File: config.mk
export PLATFORM = ihp-sg13g2
export DESIGN_NAME = cpu_sequencer
export DESIGN_NICKNAME = d
export VERILOG_FILES = /design/src/rtl/eyearch_pkg.sv /design/src/rtl/seq_perf_cnt.sv /design/src/rtl/cpu_sequencer.sv
export SDC_FILE = /design/constraint.sdc
export NUM_CORES = 1
export LEC_CHECK = 0
export BUFFER_PORTS_ARGS = -buffer_cell sg13g2_buf_4
export CAP_MARGIN = 20
export CELL_PAD_IN_SITES_DETAIL_PLACEMENT = 1
export CELL_PAD_IN_SITES_GLOBAL_PLACEMENT = 1
export CORE_UTILIZATION = 31
export CTS_CLUSTER_DIAMETER = 60
export DETAILED_ROUTE_END_ITERATION = 8
export GPL_TIMING_DRIVEN = 0
export PLACE_DENSITY_LB_ADDON = 0.25
export SYNTH_ARGS = -nofsm -noshare
export SYNTH_HDL_FRONTEND = slang
export SYNTH_SLANG_ARGS = --single-unit
File: constraint.sdc
create_clock -name clk -period 3.26 [get_ports clk]
set_input_delay 0.815 -clock clk [delete_from_list [all_inputs] [get_ports clk]]
set_output_delay 0.815 -clock clk [all_outputs]
set_load 0.02 [all_outputs]
File: src/rtl/eyearch_pkg.sv
// Shared types for the EyeArch control path.
// State and instruction-class encodings used by cu and cpu_sequencer.
package eyearch_pkg;

  typedef enum logic [2:0] {
    S_IDLE   = 3'd0,
    S_FETCH  = 3'd1,
    S_DECODE = 3'd2,
    S_EXEC   = 3'd3,
    S_MEM    = 3'd4,
    S_WB     = 3'd5,
    S_HALT   = 3'd6,
    S_FAULT  = 3'd7
  } seq_state_t;

  typedef enum logic [2:0] {
    IC_NOP    = 3'd0,
    IC_ALU    = 3'd1,
    IC_LOAD   = 3'd2,
    IC_STORE  = 3'd3,
    IC_BRANCH = 3'd4,
    IC_HALT   = 3'd5
  } inst_class_t;

  // Reserved class codes behave as NOP.
  function automatic inst_class_t norm_class(
    input logic [2:0] c
  );
    if (c > 3'd5) return IC_NOP;
    return inst_class_t'(c);
  endfunction

endpackage

File: src/rtl/seq_perf_cnt.sv
// Cycle and retirement counters for the sequencer.
// Built only when SEQ_PERF_CNT_EN is defined.
module seq_perf_cnt (
  input  logic        clk,
  input  logic        rst_n,
  input  logic        active,
  input  logic        retire,
  output logic [31:0] cycle_cnt,
  output logic [31:0] retired_cnt
);

  // Free-running counters, wrap at 2^32.
  always_ff @(posedge clk or negedge rst_n) begin
    if (!rst_n) begin
      cycle_cnt   <= '0;
      retired_cnt <= '0;
    end else begin
      if (active) cycle_cnt <= cycle_cnt + 32'd1;
      if (retire) retired_cnt <= retired_cnt + 32'd1;
    end
  end

endmodule

File: src/rtl/cpu_sequencer.sv
// Multi-cycle control sequencer: FSM, strobes, memory timeout.
// Optional perf counters under SEQ_PERF_CNT_EN.
module cpu_sequencer
  import eyearch_pkg::*;
#(
  parameter int MEM_TIMEOUT = 255
) (
  input  logic       clk,
  input  logic       rst_n,
  input  logic       run,
  input  logic [2:0] inst_class,
  input  logic       cond_true,
  input  logic       mem_ready,
  output logic       ir_load,
  output logic       pc_inc,
  output logic       pc_load,
  output logic       reg_read,
  output logic       alu_enable,
  output logic       reg_write,
  output logic       mem_req,
  output logic       mem_we,
  output logic       halted,
  output logic       fault,
  output logic [2:0] state
`ifdef SEQ_PERF_CNT_EN
  ,
  output logic [31:0] cycle_cnt,
  output logic [31:0] retired_cnt
`endif
);

  localparam int CW =
    (MEM_TIMEOUT > 1) ? $clog2(MEM_TIMEOUT) : 1;
  localparam logic [CW-1:0] TMO_LAST =
    CW'(MEM_TIMEOUT - 1);

  seq_state_t  st_q;
  seq_state_t  st_d;
  inst_class_t cls_q;
  inst_class_t dec_cls;
  logic [CW-1:0] tmo_q;
  logic        tmo_hit;

  assign dec_cls = norm_class(inst_class);
  assign tmo_hit = (MEM_TIMEOUT != 0) &&
                   (tmo_q == TMO_LAST);
  assign state   = st_q;

  // Next-state selection from current state and sampled inputs.
  always_comb begin
    st_d = st_q;
    case (st_q)
      S_IDLE:   if (run) st_d = S_FETCH;
      S_FETCH:  st_d = S_DECODE;
      S_DECODE: begin
        case (dec_cls)
          IC_NOP:  st_d = S_FETCH;
          IC_HALT: st_d = S_HALT;
          default: st_d = S_EXEC;
        endcase
      end
      S_EXEC: begin
        case (cls_q)
          IC_ALU:   st_d = S_WB;
          IC_LOAD,
          IC_STORE: st_d = S_MEM;
          default:  st_d = S_FETCH;
        endcase
      end
      S_MEM: begin
        if (mem_ready)
          st_d = (cls_q == IC_LOAD) ? S_WB : S_FETCH;
        else if (tmo_hit)
          st_d = S_FAULT;
      end
      S_WB:    st_d = S_FETCH;
      S_HALT:  if (run) st_d = S_FETCH;
      default: st_d = S_FAULT;
    endcase
  end

  // PC strobes depend on the inputs sampled in the current state.
  always_comb begin
    pc_inc  = 1'b0;
    pc_load = 1'b0;
    case (st_q)
      S_DECODE: pc_inc = (dec_cls == IC_NOP);
      S_EXEC: begin
        if (cls_q == IC_BRANCH) begin
          pc_load = cond_true;
          pc_inc  = !cond_true;
        end
      end
      S_MEM:   pc_inc = mem_ready &&
                        (cls_q == IC_STORE);
      S_WB:    pc_inc = 1'b1;
      S_HALT:  pc_inc = run;
      default: ;
    endcase
  end

  // State, latched class, timeout and registered Moore strobes.
  always_ff @(posedge clk or negedge rst_n) begin
    if (!rst_n) begin
      st_q       <= S_IDLE;
      cls_q      <= IC_NOP;
      tmo_q      <= '0;
      ir_load    <= 1'b0;
      reg_read   <= 1'b0;
      alu_enable <= 1'b0;
      reg_write  <= 1'b0;
      mem_req    <= 1'b0;
      mem_we     <= 1'b0;
      halted     <= 1'b1;
      fault      <= 1'b0;
    end else begin
      st_q <= st_d;
      if (st_q == S_DECODE) cls_q <= dec_cls;
      if (st_q == S_MEM && !mem_ready)
        tmo_q <= tmo_q + CW'(1);
      else
        tmo_q <= '0;
      ir_load    <= (st_d == S_FETCH);
      reg_read   <= (st_d == S_DECODE) ||
                    (st_d == S_EXEC);
      alu_enable <= (st_d == S_EXEC);
      reg_write  <= (st_d == S_WB);
      mem_req    <= (st_d == S_MEM);
      mem_we     <= (st_d == S_MEM) &&
                    (cls_q == IC_STORE);
      halted     <= (st_d == S_IDLE) ||
                    (st_d == S_HALT);
      fault      <= (st_d == S_FAULT);
    end
  end

`ifdef SEQ_PERF_CNT_EN
  logic active;
  assign active = !(st_q inside
                    {S_IDLE, S_HALT, S_FAULT});

  seq_perf_cnt u_perf (
    .clk         (clk),
    .rst_n       (rst_n),
    .active      (active),
    .retire      (pc_inc | pc_load),
    .cycle_cnt   (cycle_cnt),
    .retired_cnt (retired_cnt)
  );
`endif

endmodule

File: ihp-sg13g2_excerpts/config.mk
# Some lines of ihp-sg13g2/config.mk
# The design's config.mk overrides what is set with ?=.
export DONT_USE_CELLS += \
sg13g2_lgcp_1 \
sg13g2_sighold \
sg13g2_slgcp_1 \
sg13g2_dfrbp_2
export IO_PLACER_V ?= Metal2
export IO_PLACER_H ?= Metal3
export CORE_MARGIN ?= 17.5
export PLACE_DENSITY ?= 0.65
export MIN_ROUTING_LAYER    ?= Metal2
export MAX_ROUTING_LAYER    ?= Metal5
File: ihp-sg13g2_excerpts/tech.lef
# Some lines of ihp-sg13g2/lef/sg13g2_tech.lef
LAYER Metal2
  TYPE ROUTING ;
  DIRECTION VERTICAL ;
  PITCH 0.48 ;
  WIDTH 0.20 ;
END Metal2
LAYER Metal3
  TYPE ROUTING ;
  DIRECTION HORIZONTAL ;
  PITCH 0.42 ;
  WIDTH 0.20 ;
END Metal3
LAYER Metal4
  TYPE ROUTING ;
  DIRECTION VERTICAL ;
  PITCH 0.48 ;
  WIDTH 0.20 ;
END Metal4
LAYER Metal5
  TYPE ROUTING ;
  DIRECTION HORIZONTAL ;
  PITCH 0.42 ;
  WIDTH 0.20 ;
END Metal5
# Some lines of ihp-sg13g2/lef/sg13g2_stdcell.lef
SITE CoreSite
  CLASS CORE ;
  SIZE 0.48 BY 3.78 ;
END CoreSite
File: ihp-sg13g2_excerpts/setRC.tcl
# Some lines of ihp-sg13g2/setRC.tcl
# kohm/um and pF/um, for estimates until the routed wires are extracted.
set_layer_rc -layer Metal2 -resistance 2.53519E-03 -capacitance 1.69121E-04
set_layer_rc -layer Metal3 -resistance 1.54329E-03 -capacitance 1.82832E-04
set_layer_rc -layer Metal4 -resistance 6.31424E-04 -capacitance 1.66454E-04
set_layer_rc -layer Metal5 -resistance 6.84051E-04 -capacitance 8.57431E-05
set_wire_rc -signal -resistance 2.07259E-03 -capacitance 1.73072E-04
set_wire_rc -clock -resistance 2.48603E-03 -capacitance 1.44812E-04
File: ihp-sg13g2_excerpts/cells.lib
/* Parts of the Liberty data used for synthesis and timing (excerpt, values as in the source). It
   holds, for a selection of cell families, the type with the most total area after synthesis. It
   also covers part of the worst setup path after synthesis. Some of that path's arcs have their
   delay table, in full. Where several tables fit an arc's edges, the slowest sets its delay; tables
   that set no delay on this path are left out. The other tables are samples, cut to their first
   index points. Everything else is left out. */
/* ihp-sg13g2/lib/sg13g2_stdcell_typ_1p20V_25C.lib */
library (sg13g2_stdcell_typ_1p20V_25C) {
  delay_model : table_lookup;
  capacitive_load_unit (1,pf);
  leakage_power_unit : "1pW";
  time_unit : "1ns";
  voltage_unit : "1V";
  nom_temperature : 25;
  nom_voltage : 1.2;
  operating_conditions (sg13g2_stdcell_typ_1p20V_25C) {
    process : 1;
    temperature : 25;
    voltage : 1.2;
  }
  lu_table_template (TIMING_DELAY_7x7ds1) {
    variable_1 : input_net_transition;
    variable_2 : total_output_net_capacitance;
  }
  power_lut_template (passive_POWER_7x1ds1) {
    variable_1 : input_transition_time;
  }
  cell (sg13g2_a221oi_1) {
    area : 14.5152;
    pin (Y) {
      direction : "output";
      function : "!((A1*A2)+(B1*B2)+C1)";
      timing () {
        related_pin : "A2";
        timing_sense : negative_unate;
        timing_type : combinational;
        when : "(A1 * B1 * !B2 * !C1)";
        cell_rise (TIMING_DELAY_7x7ds1) {
          index_1 ("0.0186, 0.0966, 0.174, 0.3294, 0.6408, 1.263, 2.5074");
          index_2 ("0.001, 0.0234, 0.039, 0.0648, 0.108, 0.18, 0.3");
          values ( \
            "0.118621, 0.318279, 0.455509, 0.682144, 1.06126, 1.69295, 2.74547", \
            "0.148888, 0.349803, 0.48724, 0.714417, 1.09371, 1.72585, 2.77782", \
            "0.16945, 0.373222, 0.510878, 0.738071, 1.11769, 1.74922, 2.80309", \
            "0.200227, 0.415539, 0.554807, 0.782205, 1.16219, 1.79458, 2.84683", \
            "0.241427, 0.486626, 0.633852, 0.867223, 1.24912, 1.88153, 2.93511", \
            "0.2868, 0.592015, 0.759565, 1.01333, 1.41199, 2.05194, 3.10514", \
            "0.339234, 0.742133, 0.949066, 1.24206, 1.68704, 2.36914, 3.44898" \
          );
        }
      }
    }
    pin (A1) {
      direction : "input";
      capacitance : 0.00296655;
    }
    pin (A2) {
      direction : "input";
      capacitance : 0.00300247;
    }
    pin (B1) {
      direction : "input";
      capacitance : 0.00292453;
    }
    pin (B2) {
      direction : "input";
      capacitance : 0.00302059;
    }
    pin (C1) {
      direction : "input";
      capacitance : 0.0028559;
    }
  }
  cell (sg13g2_buf_16) {
    area : 45.36;
    cell_leakage_power : 1385.39;
    pin (X) {
      direction : "output";
      function : "A";
    }
    pin (A) {
      direction : "input";
      capacitance : 0.0170499;
    }
  }
  cell (sg13g2_dfrbpq_1) {
    area : 48.9888;
    cell_leakage_power : 510.516;
    pin (Q) {
      direction : "output";
      function : "IQ";
    }
    pin (CLK) {
      direction : "input";
      capacitance : 0.00276968;
      internal_power () {
        rise_power (passive_POWER_7x1ds1) {
          index_1 ("0.0186, 0.0966, 0.174");
          values ( \
            "0.0110468, 0.0106605, 0.0106869" \
          );
        }
      }
    }
    pin (D) {
      direction : "input";
      capacitance : 0.00141962;
    }
    pin (RESET_B) {
      direction : "input";
      capacitance : 0.00508666;
    }
    ff (IQ,IQN) {
      clear : "RESET_B'";
      clocked_on : "CLK";
      next_state : "D";
    }
  }
  cell (sg13g2_nand2b_1) {
    area : 9.072;
    pin (Y) {
      direction : "output";
      function : "!(!A_N*B)";
      timing () {
        related_pin : "A_N";
        timing_sense : positive_unate;
        timing_type : combinational;
        cell_fall (TIMING_DELAY_7x7ds1) {
          index_1 ("0.0186, 0.0966, 0.174, 0.3294, 0.6408, 1.263, 2.5074");
          index_2 ("0.001, 0.0234, 0.039, 0.0648, 0.108, 0.18, 0.3");
          values ( \
            "0.0626503, 0.158686, 0.222765, 0.32854, 0.505194, 0.799829, 1.29049", \
            "0.0948581, 0.191487, 0.25572, 0.361616, 0.538731, 0.83314, 1.32399", \
            "0.11484, 0.211766, 0.276001, 0.381948, 0.558875, 0.853438, 1.34449", \
            "0.142651, 0.240671, 0.305152, 0.411212, 0.588038, 0.882696, 1.37386", \
            "0.179495, 0.280579, 0.34457, 0.450354, 0.627321, 0.922105, 1.41301", \
            "0.224471, 0.333789, 0.397423, 0.502937, 0.67897, 0.973889, 1.46451", \
            "0.27708, 0.403655, 0.467955, 0.573956, 0.750569, 1.04411, 1.53455" \
          );
        }
      }
    }
    pin (A_N) {
      direction : "input";
      capacitance : 0.00224218;
    }
    pin (B) {
      direction : "input";
      capacitance : 0.00302537;
    }
  }
  cell (sg13g2_nor2_1) {
    area : 7.2576;
    cell_leakage_power : 82.9235;
    pin (Y) {
      direction : "output";
      function : "!(A+B)";
    }
    pin (A) {
      direction : "input";
      capacitance : 0.00304068;
    }
    pin (B) {
      direction : "input";
      capacitance : 0.00291906;
    }
  }
  cell (sg13g2_nor3_1) {
    area : 9.072;
    pin (Y) {
      direction : "output";
      function : "!(A+B+C)";
      timing () {
        related_pin : "B";
        timing_sense : negative_unate;
        timing_type : combinational;
        cell_fall (TIMING_DELAY_7x7ds1) {
          index_1 ("0.0186, 0.0966, 0.174, 0.3294, 0.6408, 1.263, 2.5074");
          index_2 ("0.001, 0.0234, 0.039, 0.0648, 0.108, 0.18, 0.3");
          values ( \
            "0.0273602, 0.0768107, 0.110157, 0.165141, 0.257053, 0.410222, 0.665257", \
            "0.0555303, 0.123415, 0.159222, 0.215354, 0.307246, 0.460181, 0.715334", \
            "0.071386, 0.158705, 0.200644, 0.26168, 0.356224, 0.509528, 0.764505", \
            "0.0924749, 0.211859, 0.265388, 0.339547, 0.445844, 0.605727, 0.861685", \
            "0.12004, 0.28928, 0.362413, 0.460102, 0.592818, 0.779161, 1.054", \
            "0.152371, 0.3957, 0.500718, 0.635132, 0.816247, 1.05449, 1.38434", \
            "0.185397, 0.52852, 0.68235, 0.879703, 1.13179, 1.46298, 1.8961" \
          );
        }
      }
    }
    pin (A) {
      direction : "input";
      capacitance : 0.00301098;
    }
    pin (B) {
      direction : "input";
      capacitance : 0.00302226;
    }
    pin (C) {
      direction : "input";
      capacitance : 0.00289876;
    }
  }
  cell (sg13g2_xnor2_1) {
    area : 14.5152;
    cell_leakage_power : 194.767;
    pin (Y) {
      direction : "output";
      function : "!(A^B)";
    }
    pin (A) {
      direction : "input";
      capacitance : 0.00562179;
    }
    pin (B) {
      direction : "input";
      capacitance : 0.00508831;
    }
  }
}
# --- Cells and area after synthesis, for the excerpt's cell types ---
synth_cells_by_type:
  columns: ["lib_cell", "n", "total_area_um2"]
  rows:
  - ["dfrbpq_1", 22, 1077.8]
  - ["nor2_1", 13, 94.3]
  - ["buf_16", 2, 90.7]
  - ["xnor2_1", 4, 58.1]
  - ["nand2b_1", 5, 45.4]
  - ["a221oi_1", 2, 29.0]
  - ["nor3_1", 2, 18.1]
  - ["other types (21)", 63, 658.5]
  - ["total", 113, 2071.9]

# --- Cell delays on the worst setup path before layout ---
# Ideal clock, no wire load.
synth_path_start:
  path_kind: "input port to output port"
  port_arrival_ns: 0.8150
synth_arcs:
  columns: ["lib_cell", "pins", "edge_in_out", "input_transition_ns", "load_cap_pF", "cell_delay_ns", "t_out_ns"]
  rows:
  - ["nor3_1", "B -> Y", "rise -> fall", 0.0000, 0.0022, 0.0231, 0.8381]
  - ["nand2b_1", "A_N -> Y", "fall -> fall", 0.0188, 0.0061, 0.0846, 0.9227]
  - ["a221oi_1", "A2 -> Y", "fall -> rise", 0.0510, 0.0029, 0.1484, 1.0710]
  - ["inv_1", "A -> Y", "rise -> fall", 0.1134, 0.0200, 0.1126, 1.1836]
synth_capture:
  arrival_time_ns: 1.1836
  required_time_ns: 2.4450
  setup_slack_ns: 1.2614

==> flow_summary.json <==
{
  "yosysMostFrequentCell": "dfrbpq_1",
  "synthCells": 113,
  "worstReg2RegStart": "state[1]",
  "reg2reg_setup_slack_ns": 1.80,
  "slew_headroom_pct": 89.5,
  "p_per_area_nw_per_um2": 385,
  "period_needed_ns": 2.23,
  "setup_violations": 0,
  "grt_pass1_vias": 961,
  "skew_ns": 0.00458,
  "synth_warnings": 1,
  "numCtsBuffers": 5,
  "hold_buffers": 0,
  "synth_cell_types": 28,
  "cts_resized": 0,
  "synthTopCellsByCount": "dfrbpq_1, nor2_1, nand2_1, and2_1, inv_1",
  "clk_pin_slew_ns": 0.04,
  "drt-wirelength-per-cell_um": 24.5,
  "seqCellArea_um2": 1080,
  "ios": 21,
  "htreeDepth": 2,
  "cts_tree": "built",
  "cp_data_required_time_ns": 2.44,
  "synth-seq-area-share_pct": 52.0,
  "core.rowCount": 21,
  "grt_overflow": 0,
  "vias_per_cell": 5.83,
  "worst_pin_slew_ns": 0.263,
  "yosysTopAreaCellShare_pct": 52.0,
  "syn_area_um2": 2070,
  "metal3_length_um": 1580,
  "nWellTaps": 0,
  "holdPathStages": 2,
  "cp_slowest_cell": "dfrbpq_1",
  "avgSynthCellArea_um2": 18.3,
  "wl_um": 3600,
  "wirelength_metal2_um": 1940,
  "finish.net_count": 155,
  "vias": 857,
  "cts.sinks": 22,
  "synthToLayoutAreaGrowth_pct": 20.5,
  "min_from": "tmo_q[4]",
  "r2r_end": "mem_we",
  "cp_cell_sequence": "buf_16 > buf_1 > nand3b_1 > nor4_1 > nor2b_1 > a221oi_1 > inv_1 > buf_4",
  "wl_metal4_um": 74,
  "vdd_drop_max_uv": 1730,
  "r2r_cells": 7,
  "drive_gt1_share_pct": 22.4,
  "track_usage_pct": 4.02,
  "outcome": "complete, no violations",
  "ys_seq_elements": 22,
  "setup_tns_ns": 0,
  "drt-initial-drc-count": 59,
  "syn_nets": 121,
  "dp_hpwl_um": 2810,
  "drv_fanout": 0,
  "crit_arrival_ns": 1.41,
  "ant_nets": 0,
  "initial_core_util_pct": 32.2,
  "timing_worst_setup_path_type": "flop to output pin",
  "hp-class": "flop to flop",
  "grt_start_max_net_pins": 9,
  "multi_input_area_um2": 871,
  "fillCellCount": 459,
  "dieArea_um2": 13600,
  "power_mw": 0.962,
  "cp_max_fo": 8,
  "hold_end": "tmo_q[4]",
  "antenna_found_initial": 0,
  "cts_buffer_depth": 2,
  "power_leakage_nw": 247,
  "hold_slack_ns": 0.340,
  "drtPass1Iterations": 4,
  "rsz0062_at_grt": "false",
  "fin_crit_sh_pct": 68.4,
  "synth.area.top_cells": "dfrbpq_1, nor2_1, buf_16",
  "startpoint_type": "flop",
  "maxCapViolations": 0,
  "crit_path_end_kind": "output pin",
  "gp_congestion": 0.480,
  "hold_viol": 0,
  "grt_pass1_wl_um": 6030,
  "core_area_um2": 6440,
  "synth_ff_type": "dfrbpq_1",
  "portBuffers": 20,
  "insertion_delay_ns": 0.19,
  "antenna_cells": 0,
  "max_stage_delay_ns": 0.24,
  "die_y_um": 117,
  "yosys.area.top_type": "dfrbpq_1",
  "drv_slew": 0,
  "fmax_mhz": 448,
  "drcViolationCount": 0,
  "cts_setup_buffers": 0,
  "root_buffer": "buf_4",
  "fp.dieW_um": 117
}
==> kinds of logic after synthesis <==
kind of cell / after synthesis / share of synthesized area (%)
buffers and inverters: 8 / 5.95
multiplexers: 1 / 0.876
XOR/XNOR: 7 / 4.90
AND/OR/NAND/NOR: 62 / 29.4
flip-flops: 22 / 52.0
AO/OA/AOI/OAI: 13 / 6.83
==> how the worst max path moves through the flow <==
| stage | depth (start not counted) | from | slack (ns) | end |
|---|---|---|---|---|
| final | 8 | state[1] | 1.03 | pc_inc |
| after global routing | 8 | state[1] | 0.87 | pc_inc |
| after CTS | 8 | state[1] | 1.01 | pc_inc |
| after detailed placement | 6 | inst_class[2] | 1.07 | pc_inc |
| after global placement | 6 | inst_class[2] | 1.11 | pc_inc |
| after floorplan | 4 | inst_class[2] | 1.26 | pc_inc |
==> per-layer routing <==
metal / share of wire, % / track usage [%] / vias up
Metal1: - / - / 471
Metal5: 0 / 0 / -
Metal2: 54 / 10.5 / 372
Metal3: 44 / 6.11 / 14
Metal4: 2.1 / 0 / 0
==> cell type report <==
class | instances | area share (%)
clock inverter | 2 | 0.436
timing repair buffer | 27 | 13.7
multi-input combinational | 83 | 34.9
sequential | 22 | 43.2
clock buffer | 5 | 2.91
buffer | 2 | 3.63
inverter | 6 | 1.31
==> where the power goes <==
part | total [mW] | switching (mW) | internal [mW]
Sequential | 0.489 | 0.0317 | 0.457
Clock | 0.117 | 0.0585 | 0.0583
Combinational | 0.356 | 0.172 | 0.184
Total | 0.962 | 0.262 | 0.700
==> flip-flops by register name (all words and copies together) (netlist names) <==
signal	cells
state	3
mem_we	1
halted	1
ir_load	1
reg_write	1
tmo_q	8
cls_q	3
mem_req	1
reg_read	1
fault	1
alu_enable	1
==> critical path: cells and delay by family (launching register included) <==
family | cells | cell delay (ns)
buffers and inverters | 4 | 0.43
AO/OA/AOI/OAI | 1 | 0.05
AND/OR/NAND/NOR | 3 | 0.51
flip-flops | 1 | 0.24
==> cells in the final DEF (no fill, tap or decap), types with 3 or more instances in the layout <==
master,count
a22oi_1,3
inv_1,8
and2_1,6
and4_1,3
nor2b_1,5
nor2_1,13
and3_1,3
buf_1,7
nand2_1,7
xnor2_1,4
o21ai_1,5
xor2_1,3
nand3_1,3
nor3_2,4
nand2b_1,5
dfrbpq_1,22
nand3b_1,3
buf_4,25
==> stage by stage <==
| step | instance area [µm²] | setup WS (ns) | cells | utilization [%] |
|---|---|---|---|---|
| floorplan | 2070 | 1.26 | 113 | - |
| global placement | 2360 | 1.11 | 133 | 36.7 |
| detailed placement | 2410 | 1.07 | 140 | 37.5 |
| CTS | 2500 | 1.01 | 147 | 38.8 |
| global route | 2500 | 0.867 | 147 | 38.8 |
| finish | 2500 | 1.03 | 147 | 38.8 |
(Power assumes the default switching activity.)
